<file path="src/rtl/serial_slice_alu.sv">
// serial_slice_alu: multi-cycle ALU that processes a WIDTH-bit operation as a
// chain of SLICE_W-bit slices, LSB slice first, with the carry registered
// between cycles. Every function takes N = WIDTH/SLICE_W cycles.
//
// Function select s:
//   000 f=0 | 001 B+~A+cn | 010 A+~B+cn | 011 A+B+cn
//   100 A^B | 101 A|B     | 110 A&B     | 111 all ones
//
// Ports:
//   clk, rst_n          clock (rising edge), async active-low reset
//   in_valid/in_ready   operand handshake (a, b, s, cn latched on accept)
//   out_valid/out_ready result handshake; result held until out_ready
//   f, cout             result and carry out of the MSB (0 for logic codes)
//   zero, neg, ovf      result flags (0 unless the flags build is selected)
//
// Build option: define SERIAL_ALU_FLAGS_EN to compute zero/neg/ovf on the
// final slice; without it the flag outputs are tied to 0.
module serial_slice_alu #(
  parameter int unsigned WIDTH   = 32,
  parameter int unsigned SLICE_W = 4
) (
  input  logic             clk,
  input  logic             rst_n,
  input  logic             in_valid,
  output logic             in_ready,
  input  logic [WIDTH-1:0] a,
  input  logic [WIDTH-1:0] b,
  input  logic [2:0]       s,
  input  logic             cn,
  output logic             out_valid,
  input  logic             out_ready,
  output logic [WIDTH-1:0] f,
  output logic             cout,
  output logic             zero,
  output logic             neg,
  output logic             ovf
);

  localparam int unsigned N     = WIDTH / SLICE_W;
  localparam int unsigned CNT_W = (N > 1) ? $clog2(N) : 1;
  localparam logic [CNT_W-1:0] LAST = CNT_W'(N - 1);

  generate
    if ((SLICE_W == 0) || (WIDTH % SLICE_W != 0) || (WIDTH < SLICE_W)) begin : g_bad_cfg
      $error("serial_slice_alu: WIDTH must be a non-zero multiple of SLICE_W");
    end
  endgenerate

  typedef enum logic [1:0] {IDLE, RUN, DONE} state_t;

  state_t             state_q, state_d;
  logic [WIDTH-1:0]   a_q, a_d, b_q, b_d, f_q, f_d;
  logic [2:0]         s_q, s_d;
  logic               carry_q, carry_d, cout_q, cout_d;
  logic [CNT_W-1:0]   cnt_q, cnt_d;
  logic               zero_d, neg_d, ovf_d;

  logic               accept;
  logic               arith;
  logic [SLICE_W-1:0] a_sl, b_sl, x_sl, y_sl, res_sl;
  logic [SLICE_W:0]   sum;

  always_comb begin
    in_ready = (state_q == IDLE) || ((state_q == DONE) && out_ready);
    accept   = in_valid && in_ready;

    a_sl  = a_q[cnt_q*SLICE_W +: SLICE_W];
    b_sl  = b_q[cnt_q*SLICE_W +: SLICE_W];
    arith = (s_q == 3'b001) || (s_q == 3'b010) || (s_q == 3'b011);
    x_sl  = (s_q == 3'b001) ? ~a_sl : a_sl;
    y_sl  = (s_q == 3'b010) ? ~b_sl : b_sl;
    sum   = {1'b0, x_sl} + {1'b0, y_sl} + {{SLICE_W{1'b0}}, carry_q};

    case (s_q)
      3'b000:                 res_sl = '0;
      3'b001, 3'b010, 3'b011: res_sl = sum[SLICE_W-1:0];
      3'b100:                 res_sl = a_sl ^ b_sl;
      3'b101:                 res_sl = a_sl | b_sl;
      3'b110:                 res_sl = a_sl & b_sl;
      default:                res_sl = '1;
    endcase

    state_d = state_q;
    a_d     = a_q;
    b_d     = b_q;
    s_d     = s_q;
    carry_d = carry_q;
    cnt_d   = cnt_q;
    f_d     = f_q;
    cout_d  = cout_q;
    zero_d  = 1'b0;
    neg_d   = 1'b0;
    ovf_d   = 1'b0;

    case (state_q)
      RUN: begin
        f_d[cnt_q*SLICE_W +: SLICE_W] = res_sl;
        carry_d = arith && sum[SLICE_W];
        if (cnt_q == LAST) begin
          // Counter stays at LAST rather than incrementing, so N=1 needs no wrap.
          state_d = DONE;
          cout_d  = arith && sum[SLICE_W];
          zero_d  = (f_d == '0);
          neg_d   = f_d[WIDTH-1];
          // Carry into the MSB is recovered from the MSB sum bit of the final slice.
          ovf_d   = arith && ((x_sl[SLICE_W-1] ^ y_sl[SLICE_W-1] ^ sum[SLICE_W-1]) ^ sum[SLICE_W]);
        end else begin
          cnt_d = cnt_q + 1'b1;
        end
      end
      DONE: begin
        if (out_ready) state_d = IDLE;
      end
      default: ;
    endcase

    if (accept) begin
      state_d = RUN;
      a_d     = a;
      b_d     = b;
      s_d     = s;
      carry_d = cn;
      cnt_d   = '0;
    end
  end

  always_ff @(posedge clk or negedge rst_n) begin
    if (!rst_n) begin
      state_q <= IDLE;
      a_q     <= '0;
      b_q     <= '0;
      s_q     <= '0;
      carry_q <= 1'b0;
      cnt_q   <= '0;
      f_q     <= '0;
      cout_q  <= 1'b0;
    end else begin
      state_q <= state_d;
      a_q     <= a_d;
      b_q     <= b_d;
      s_q     <= s_d;
      carry_q <= carry_d;
      cnt_q   <= cnt_d;
      f_q     <= f_d;
      cout_q  <= cout_d;
    end
  end

`ifdef SERIAL_ALU_FLAGS_EN
  logic zero_q, neg_q, ovf_q;

  // Flags only change on the final slice, so they stay stable through DONE and IDLE.
  always_ff @(posedge clk or negedge rst_n) begin
    if (!rst_n) begin
      zero_q <= 1'b0;
      neg_q  <= 1'b0;
      ovf_q  <= 1'b0;
    end else if ((state_q == RUN) && (cnt_q == LAST)) begin
      zero_q <= zero_d;
      neg_q  <= neg_d;
      ovf_q  <= ovf_d;
    end
  end

  assign zero = zero_q;
  assign neg  = neg_q;
  assign ovf  = ovf_q;
`else
  logic unused_flags;
  assign unused_flags = zero_d ^ neg_d ^ ovf_d;
  assign zero = 1'b0;
  assign neg  = 1'b0;
  assign ovf  = 1'b0;
`endif

  assign out_valid = (state_q == DONE);
  assign f         = f_q;
  assign cout      = cout_q;

endmodule

</file>
<file path="config.mk">
export PLATFORM = asap7
export DESIGN_NAME = serial_slice_alu
export DESIGN_NICKNAME = d
export VERILOG_FILES = /design/src/rtl/serial_slice_alu.sv
export SDC_FILE = /design/constraint.sdc
export NUM_CORES = 1
export LEC_CHECK = 0
export BUFFER_PORTS_ARGS = -buffer_cell BUFx3_ASAP7_75t_R
export CORE_MARGIN = 1
export CORE_UTILIZATION = 58
export CORNER = BC
export CTS_CLUSTER_DIAMETER = 40
export DETAILED_ROUTE_END_ITERATION = 10
export PLACE_DENSITY_LB_ADDON = 0.12
export SKIP_LAST_GASP = 1
export SLEW_MARGIN = 25
export SYNTH_ARGS = -nofsm -noshare
export SYNTH_HDL_FRONTEND = slang
export SYNTH_SLANG_ARGS = --single-unit
</file>
<file path="constraint.sdc">
# times in ps, capacitances in fF
create_clock -name clk -period 907 [get_ports clk]
set_input_delay 45.35 -clock clk [delete_from_list [all_inputs] [get_ports clk]]
set_output_delay 45.35 -clock clk [all_outputs]
set_load 2 [all_outputs]
</file>
==> results of run 1 <==
[sequential cells by signal (all words and copies together), names as in the netlist]
name / cells
s_q: 3
b_q: 32
f: 32
cout: 1
state_q: 2
carry_q: 1
cnt_q: 3
a_q: 32
[critical path: cells and delay by family (launching register included)]
family	cells	cell delay, ps
AND/OR/NAND/NOR	4	63
AO/OA/AOI/OAI	6	150
flip-flops	1	118
buffers and inverters	1	67
adder cells (fa/ha/maj)	2	69
XOR/XNOR	1	28
[cells by family (layout without fill, tap and decap cells)]
family          count (synthesis)  in the layout  synth area share [%]
simple gates                  189            189                 20.23
fa+ha+maj                       4              4                0.8007
flops                         106            106                 47.97
compound gates                173            173                 21.13
buf+inv                       101            180                 7.258
other cells                     2            109                0.1044
xor+xnor                       13             13                 2.507
[through the flow]
stage                     total power, uW  cells  util [%]  hold slack, ps
final                                1228    862     69.13           4.366
after global routing                 1273    862     69.13           1.867
after CTS                            1228    861     69.08           2.626
after floorplan                      1041    695         -           28.45
after detailed placement             1138    847     68.03           39.94
after global placement               1127    847     68.03           39.36
[path summary, 6_finish.rpt]
kind	cells past startpoint	to	from	slack [ps]
setup / recovery	14	f[14]	cnt_q[1]	391
hold / removal	2	a_q[30]	a[30]	4
setup reg to reg	14	f[14]	cnt_q[1]	391
hold reg to reg	1	cout	cout	40
max in group asynchronous	3	a_q[9]	rst_n	772
min in group asynchronous	2	f[12]	rst_n	14
[layer usage]
metal | up-vias | wire length (microns) | GRT usage [%] | part of all wire, %
M7 | - | 0 | 0 | 0
M6 | 0 | 0 | 0 | 0
M5 | 0 | 67 | 3.629 | 4.1
M4 | 72 | 195 | 3.192 | 12
M3 | 425 | 793 | 20.53 | 48
M2 | 3193 | 580 | 23.90 | 35
M1 | 2210 | - | - | -
[cells in the mapped netlist, types with 2 or more instances]
cell and instances:
MAJx2 2, DFFASRHQNx1 106, OAI21x1 2, OR4x1 3, OR2x2 4, AO221x1 11
NAND2x1 27, BUFx2 39, OAI22x1 2, INVx1 56, AND2x4 2, OA21x2 19
AO33x2 4, OA222x2 2, OA22x2 2, OA211x2 14, BUFx6f 2, NOR2x1 82
FAx1 2, AO32x1 2, OR3x1 12, AND5x1 2, AND2x2 30, AND3x1 21
AO21x1 108, XNOR2x2 11, BUFx3 2, AOI211x1 3, AND4x1 4, AOI21x1 2
[area by class of cell]
| type | count | area share [%] |
|---|---|---|
| clock buffers | 12 | 1.362 |
| clock inverters | 2 | 0.1629 |
| inverters | 57 | 2.547 |
| multi-input cells | 379 | 38.00 |
| flip-flops and latches | 106 | 40.81 |
| well taps | 88 | 2.606 |
| tie cells | 109 | 4.842 |
| repair buffers | 109 | 9.670 |
[timing repair]
item | CTS | global route
hold endpoints to repair | 0 | 3
hold buffers | 0 | 1
setup buffers | 0 | 0
[power by group]
part / leakage [uW] / switching (uW) / internal, uW
logic: 0.0331 / 365 / 388
registers: 0.0121 / 88.1 / 295
clock network: 0.00115 / 54.8 / 36.4
total: 0.0464 / 508 / 720
==> out/metrics.csv, run 1 <==
stage,metric,value,unit
pwr,powerDensity,12470,mW/mm^2
routing,num_vias,5900,
floorplan,die_y,14.02,microns
synthesis,seq_area_frac_synth,47.97,%
hold_path,hold_path.class,in -> reg,
timing,fin_crit_sh,56.88,%
timing,setup_tns,0,ps
placed_design,place_congestion,0.5730,
timing,drv_slew,0,
synthesis,synth_top_cell_by_area,DFFASRHQNx1,
cts,clockBufferDepth,2,
cts,tritoncts,done,
cells_and_area,layout.nets,845,
cts,clock_latency,50,ps
cells_and_area,fin_area,98.46,sq um
global_routing,grt_max_degree,72,
timing,finalHoldViolations,0,
synthesis,synth_seq_cells,106,
routing,drt_iter0_drc,172,
routing,via_per_inst,6.845,
critical_path,crit_path_end_kind,register,
routing,wire_per_inst,1.898,microns
cts,cts_resized,0,
placed_design,place_hpwl,1230,microns
floorplan,die_area,196.5,sq um
cells_and_area,antenna_cells,0,
cts,cts.sinks,106,
critical_path,cpMostUsedCell,NAND2x1,
critical_path,critical_path.max_fanout,36,
cts,numCtsBuffers,9,
routing,wl,1636,microns
timing,relSlewSlack,32.32,%
timing,fmax,1938,MHz
synthesis,synth_warnings,1,
critical_path,max_stage_delay,118,ps
placed_design,port_buffers,106,
cells_and_area,drive_gt1_share,27.91,%
critical_path,slowest_stage,DFFASRHQNx1,
floorplan,initial_core_util,58.81,%
global_routing,grt_pass1_vias,5454,
cts,clk_pin_slew_worst_paths,22,ps
synthesis,syn_inst,588,
cells_and_area,fillCellCount,785,
routing,post-route-drc-count,0,
cells_and_area,syn2layout_area_growth,17.55,%
run_status,status,completed,
timing,max_slew.worst_pin.slew,216.6,ps
timing,finClkSkew,3.541,ps
cts,cts-root-buf,BUFx4,
cells_and_area,multi_input_area,37.41,sq um
critical_path,cp.arrival,553,ps
pwr,ir_drop,3.300,mV
routing,ant_nets,0,
global_routing,grt_pass1_wl,2651,microns
floorplan,ios,110,
critical_path,start_kind,register,
synthesis,synthTopCellsByArea,"DFFASRHQNx1 48%, AO21x1 11%, NOR2x1 8.6%",
floorplan,core,142.4,sq um
pwr,p_leak,0.04639,uW
timing,setup_viol,0,
timing,rsz0062_at_grt,no,
run,max-cap-violations,0,
placed_design,pre_cts_slack,392.6,ps
cts,h-tree-depth,3,
synthesis,async_reset_ff_share,100.0,%
timing,layout_setup_ws,391.1,ps
critical_path,crit_chain,INVx2 > NAND2x1 > OA22x2 > OA211x2 > NOR2x1 > XNOR2x2 > FAx1 > FAx1 > NAND2x1 > OA21x2 > NAND2x1 > AO32x1 > AOI221x1 > OA21x2,
floorplan,num_rows,44,
floorplan,chipWidth,14.02,microns
synthesis,synth_ff_type,DFFASRHQNx1,
cells_and_area,final_cell_mix,"108 x AO21x1, 108 x BUFx3, 106 x DFFASRHQNx1, 106 x TIEHIx1, 82 x NOR2x1",
synthesis,synth_top_area_share,47.97,%
critical_path,worstSetupPathType,reg -> reg,
critical_path,worstPathRequired,944,ps
placed_design,placed_area,96.88,sq um
cells_and_area,seq_area,40.18,sq um
synthesis,syn_avg_cell_area,0.1425,sq um
routing,firstDrtPassIters,3,
timing,fin_crit,515.9,ps
global_routing,grtUsageTotal,10.41,%
synthesis,synth.cell_area,83.76,sq um
global_routing,grt_overflow,0,
synthesis,synthDistinctLibCells,40,
Note: power is estimated with default switching activity, not from simulation.
==> run 2, diff against run 1 <==
Settings changed: CORE_UTILIZATION 58 to 57.
Clock period 907 ps to 475 ps, I/O delays scaled along.
==> run 2 against run 1 <==
Via count is 10% higher. Die area is 1.5% higher. Critical path depth is 1 higher. Critical path type unchanged. Critical endpoint is now f[18]. Largest power group unchanged. Highest routed layer unchanged.
==> out/metrics.csv, run 2 (synthesis results as in run 1) <==
stage,metric,value,unit,change
placed_design,dpl.cell_count,853,,+0.71%
cells_and_area,seq_area,40.18,sq um,unchanged
floorplan,initial_core_util,58.29,%,-0.53 points
cells_and_area,antenna_cells,0,,unchanged
floorplan,ios,110,,unchanged
global_routing,grt_max_degree,49,,-32%
timing,setup_viol,0,,unchanged
routing,m2_length,611,microns,+5.3%
routing,wl_m3,938,microns,+18%
pwr,ir_drop,8.123,mV,+150%
routing,post-route-drc-count,0,,unchanged
cells_and_area,fin_cells,994,,+15%
cells_and_area,fillCellCount,706,,-10%
routing,dr_wl_m4,193,microns,-1.0%
cells_and_area,multi_input_area,37.41,sq um,unchanged
routing,wl,1803,microns,+10%
routing,firstDrtPassIters,4,,+1
timing,fin_crit_sh,91.76,%,+35 points
pwr,powerDensity,22060,mW/mm^2,+77%
routing,num_vias,6492,,+10%
cells_and_area,fin_area,108.9,sq um,+11%
pwr,combPwrFrac,63.1,%,+1.7 points
placed_design,port_buffers,106,,unchanged
critical_path,start_kind,register,,
placed_design,placed_area,97.93,sq um,+1.1%
floorplan,chipWidth,14.12,microns,+0.75%
cts,clockBufferDepth,2,,unchanged
cells_and_area,drive_gt1_share,38.41,%,+11 points
placed_design,place_congestion,0.5587,,-2.5%
cts,tritoncts,done,,
timing,finalHoldViolations,0,,unchanged
hold_path,hold_path.class,in -> reg,,
run,max-cap-violations,0,,unchanged
pwr,switchingPower,998.9,uW,+97%
timing,max_slew.worst_pin.slew,189.6,ps,-26.96 ps
cells_and_area,final_cell_mix,"126 x BUFx2, 111 x BUFx3, 108 x AO21x1",,
cts,cts_hold_buffers,126,,+126
placed_design,place_hpwl,1291,microns,+4.9%
timing,finClkSkew,4.471,ps,+0.9301 ps
timing,fin_crit,435.9,ps,-80.02 ps
global_routing,grt_pass1_wl,2929,microns,+10%
routing,wire_per_inst,1.814,microns,-4.4%
cts,clock_latency,51,ps,about the same
hold_path,hold_path_end,b_q[6],,
critical_path,rrSetupSlack,39,ps,-352 ps
timing,relSlewSlack,40.75,%,+8.4 points
hold_path,hold_path_depth,3,,+1
critical_path,crit_path_end_kind,register,,
floorplan,num_rows,44,,unchanged
routing,via_per_inst,6.531,,-4.6%
critical_path,reg2regPathDepth,15,,+1
critical_path,reg2reg_to,f[18],,
timing,rsz0062_at_grt,no,,
hold_path,worstHoldStart,in_valid,,
cts,numCtsBuffers,9,,unchanged
critical_path,worstPathRequired,512,ps,-432 ps
global_routing,grt_pass1_vias,6225,,+14%
timing,drv_slew,0,,unchanged
pwr,power_frac_seq,28.9,%,-2.3 points
cells_and_area,syn2layout_area_growth,29.97,%,
pwr,p_leak,0.05308,uW,+14%
cts,clk_pin_slew_worst_paths,22,ps,about the same
global_routing,grt_overflow,0,,unchanged
critical_path,cp.arrival,473,ps,-80 ps
run_status,status,completed,,
critical_path,r2r_start,cnt_q[1],,
cts,cts.sinks,106,,unchanged
pwr,switching_share,41.58,%,+0.21 points
critical_path,worstSetupPathType,reg -> reg,,
timing,setup_tns,0,ps,unchanged
cts,post-cts-setup-buffers,0,,unchanged
pwr,pwr-share-clk,8.0,%,+0.6 points
cts,cts-root-buf,BUFx4,,
floorplan,core,143.7,sq um,+0.90%
floorplan,die_area,199.4,sq um,+1.5%
critical_path,critical_path.max_fanout,35,,-2.8%
cells_and_area,final_common_cell,BUFx2,,
cts,h-tree-depth,3,,unchanged
routing,drt_iter0_drc,159,,-7.6%
cts,cts_resized,0,,unchanged
timing,fmax,2294,MHz,+18%
global_routing,grtUsageTotal,11.38,%,+0.97 points
floorplan,die_y,14.12,microns,+0.75%
routing,ant_nets,0,,unchanged
timing,whs,2.241,ps,-2.125 ps
cells_and_area,utilization,75.76,%,+6.6 points
pwr,p_int,1403,uW,+95%
cells_and_area,layout.nets,976,,+16%
-- run 2: power groups by stage --
stage          Sequential, uW  Combinational, uW  Clock [uW]
2_1_floorplan             671               1320           0
3_3_place_gp              703               1450           0
3_5_place_dp              703               1480           0
4_1_cts                   693               1510         192
5_1_grt                   702               1580         202
6_report                  694               1520         191
-- run 2: cell type report --
| type | count | share of cell area (%) |
|---|---|---|
| sequential | 106 | 36.91 |
| multi-input combinational | 379 | 34.36 |
| timing repair buffer | 240 | 18.08 |
| tie | 109 | 4.379 |
| tap | 88 | 2.357 |
| inverter | 57 | 2.303 |
| clock buffer | 12 | 1.379 |
| clock inverter | 3 | 0.2277 |
-- run 2: routing by layer --
metal	share of wire (%)	track usage, %
M7	0	0
M6	0	0
M5	3.3	3.337
M4	11	2.995
M3	52	24.13
M2	34	25.14
-- run 2: through the flow --
stage | power (uW) | setup slack (ps)
global placement | 2158 | 57.25
floorplan | 1987 | 86.51
CTS | 2394 | 41.96
detailed placement | 2186 | 47.48
finish | 2402 | 39.14
global route | 2480 | 24.63
-- run 2: how the worst max path moves through the flow --
stage / from / end / slack, ps / cells after the start
after floorplan: cnt_q[1] / f[14] / 87 / 16
after global placement: cnt_q[1] / f[26] / 57 / 15
after detailed placement: cnt_q[1] / f[18] / 47 / 15
after CTS: cnt_q[1] / f[14] / 42 / 15
after global routing: cnt_q[1] / f[22] / 25 / 15
final: cnt_q[1] / f[18] / 39 / 15
-- run 2: worst max-delay path, cell delays in order (launching register included) --
cell and delay (ps):
DFFASRHQNx1 48, BUFx3 39, AND2x2 28, AO21x1 15, OA22x2 18, OA211x2 26
NOR2x1 14, XNOR2x2 28, FAx1 32, FAx1 39, NAND2x1 21, OA21x2 19
NAND2x1 6, AO32x1 22, AOI221x1 32, OA21x2 27
==> run 3, diff against run 2 <==
Settings changed: CELL_PAD_IN_SITES_DETAIL_PLACEMENT set to 0, CELL_PAD_IN_SITES_GLOBAL_PLACEMENT set to 1, CORE_UTILIZATION 57 to 46.
==> run 3 against run 2 <==
Die area up 20%. Core utilization down 14 points. Critical path type unchanged. Critical path depth down 1.
==> out/metrics.csv, run 3 (synthesis results as in run 1) <==
stage,metric,value,unit,change
floorplan,die_y,15.49,microns,+9.7%
hold_path,hold_path.class,in -> reg,,
cts,cts-root-buf,BUFx4,,
run,max-cap-violations,0,,unchanged
cells_and_area,syn2layout_area_growth,30.93,%,
placed_design,place_hpwl,1300,microns,+0.73%
placed_design,pre_cts_slack,40.09,ps,-7.383 ps
placed_design,port_buffers,106,,unchanged
routing,wl,1783,microns,-1.1%
routing,dr_wl_m4,146,microns,-24%
routing,num_vias,6406,,-1.3%
pwr,powerDensity,21870,mW/mm^2,-0.89%
critical_path,worstSetupPathType,reg -> reg,,
timing,max_slew.worst_pin.slew,113.1,ps,-76.52 ps
routing,post-route-drc-count,0,,unchanged
cells_and_area,layout.nets,978,,+0.20%
hold_path,hold_path_depth,3,,unchanged
run_status,status,completed,,
critical_path,cp_num_cells,14,,-1
critical_path,crit_path_end_kind,register,,
timing,relSlewSlack,64.66,%,+24 points
critical_path,slowest_stage,DFFASRHQNx1,,
placed_design,place_congestion,0.5613,,+0.47%
cts,h-tree-depth,3,,unchanged
critical_path,start_kind,register,,
global_routing,grt_overflow,0,,unchanged
critical_path,worstPathRequired,513,ps,about the same
floorplan,chipWidth,15.49,microns,+9.7%
routing,ant_nets,0,,unchanged
timing,finClkSkew,4.218,ps,-0.2528 ps
cells_and_area,drive_gt1_share,38.61,%,+0.20 points
timing,setup_viol,0,,unchanged
cells_and_area,final_cell_mix,"127 x BUFx2, 112 x BUFx3, 108 x AO21x1",,
global_routing,grtUsageTotal,9.269,%,-2.1 points
timing,drv_slew,0,,unchanged
timing,whs,2.962,ps,+0.7215 ps
floorplan,die_area,240.1,sq um,+20%
critical_path,critical_path.max_fanout,20,,-43%
global_routing,grt_max_degree,112,,+130%
cts,numCtsBuffers,9,,unchanged
cts,tritoncts,done,,
critical_path,reg2regPathDepth,14,,-1
timing,fmax,2274,MHz,-0.88%
routing,wl_m3,880,microns,-6.2%
cells_and_area,antenna_cells,0,,unchanged
timing,finalHoldViolations,0,,unchanged
cts,post-cts-setup-buffers,0,,unchanged
routing,firstDrtPassIters,4,,unchanged
placed_design,dpl.cell_count,863,,+1.2%
pwr,p_leak,0.05364,uW,+1.1%
critical_path,cp_num_buf_inv,1,,unchanged
cts,clk_pin_slew_worst_paths,22,ps,about the same
critical_path,cpMostUsedCell,NAND2x1,,
floorplan,core,177.9,sq um,+24%
routing,wire_per_inst,1.771,microns,-2.4%
critical_path,cp.arrival,477,ps,+4 ps
cts,clock_latency,51,ps,about the same
critical_path,cp_top_family,compound AO/OA/AOI/OAI gates,,
floorplan,initial_core_util,47.09,%,-11 points
timing,fin_crit,439.7,ps,+3.852 ps
cells_and_area,final_common_cell,BUFx2,,
critical_path,crit_chain,INVx2 > NAND2x1 > OA22x2 > OA211x2 > NOR2x1 > XNOR2x2 > FAx1 > FAx1 > NAND2x1 > OA21x2 > NAND2x1 > AO32x1 > AOI221x1 > OA21x2,,
global_routing,grt_pass1_wl,2946,microns,+0.58%
timing,setup_tns,0,ps,unchanged
routing,via_per_inst,6.361,,-2.6%
pwr,p_total,2398,uW,-0.16%
global_routing,grt_pass1_vias,6233,,+0.13%
routing,drt_iter0_drc,194,,+22%
cts,clockBufferDepth,2,,unchanged
timing,fin_crit_sh,92.57,%,+0.81 points
floorplan,ios,110,,unchanged
timing,layout_setup_ws,35.29,ps,-3.852 ps
pwr,ir_drop,7.904,mV,-2.7%
cts,cts.sinks,106,,unchanged
routing,m2_length,683,microns,+12%
timing,rsz0062_at_grt,no,,
cells_and_area,fin_cells,1007,,+1.3%
critical_path,max_stage_delay,68,ps,+20 ps
floorplan,num_rows,49,,+11%
run 3: repair_timing:
action / CTS / global route
hold buffers: 126 / 0
endpoints found under the hold margin: 87 / 0
resized for setup: 0 / 0
run 3: worst register-to-register path, stage delays in order (launching register included):
cell and delay, ps:
DFFASRHQNx1 68, INVx2 41, NAND2x1 26, OA22x2 25
OA211x2 26, NOR2x1 13, XNOR2x2 28, FAx1 33
FAx1 39, NAND2x1 20, OA21x2 19, NAND2x1 6
AO32x1 23, AOI221x1 33, OA21x2 28
run 3: cell type report:
cell class	count	area, sq um
clock buffer	11	1.166
clock inverter	5	0.4520
fill	968	68.22
inverter	57	2.508
multi-input combinational	379	37.47
sequential	106	40.18
tap	98	2.858
tie	109	4.768
timing repair buffer	242	20.27
run 3: metal layers:
layer,GRT usage [%],share of wire (%),up-vias
M2,21.18,38,3502
M5,3.306,4.0,0
M1,-,-,2480
M6,0,0,0
M3,18.51,49,361
M7,0,0,-
M4,2.484,8.2,63
run 3: path summary, 6_finish.rpt:
check                         start         end  slack, ps
max                        cnt_q[1]       f[22]         35
max reg2reg                cnt_q[1]       f[22]         35
max in group asynchronous     rst_n     a_q[27]        437
min reg2reg                    cout        cout         40
min                        in_valid     a_q[28]          3
min in group asynchronous     rst_n  state_q[0]          5
run 3: power breakdown:
| part | total (uW) | switching (uW) | internal, uW |
|---|---|---|---|
| clock | 182 | 117 | 65.2 |
| sequential | 703 | 140 | 562 |
| combinational | 1510 | 746 | 767 |
| total | 2400 | 1000 | 1390 |
run 3: metrics by stage:
| stage | instance area (sq um) | util (%) |
|---|---|---|
| finish | 109.7 | 61.65 |
| global route | 109.7 | 61.65 |
| global placement | 97.58 | 54.86 |
| floorplan | 88.44 | - |
| CTS | 109.0 | 61.29 |
| detailed placement | 98.23 | 55.22 |
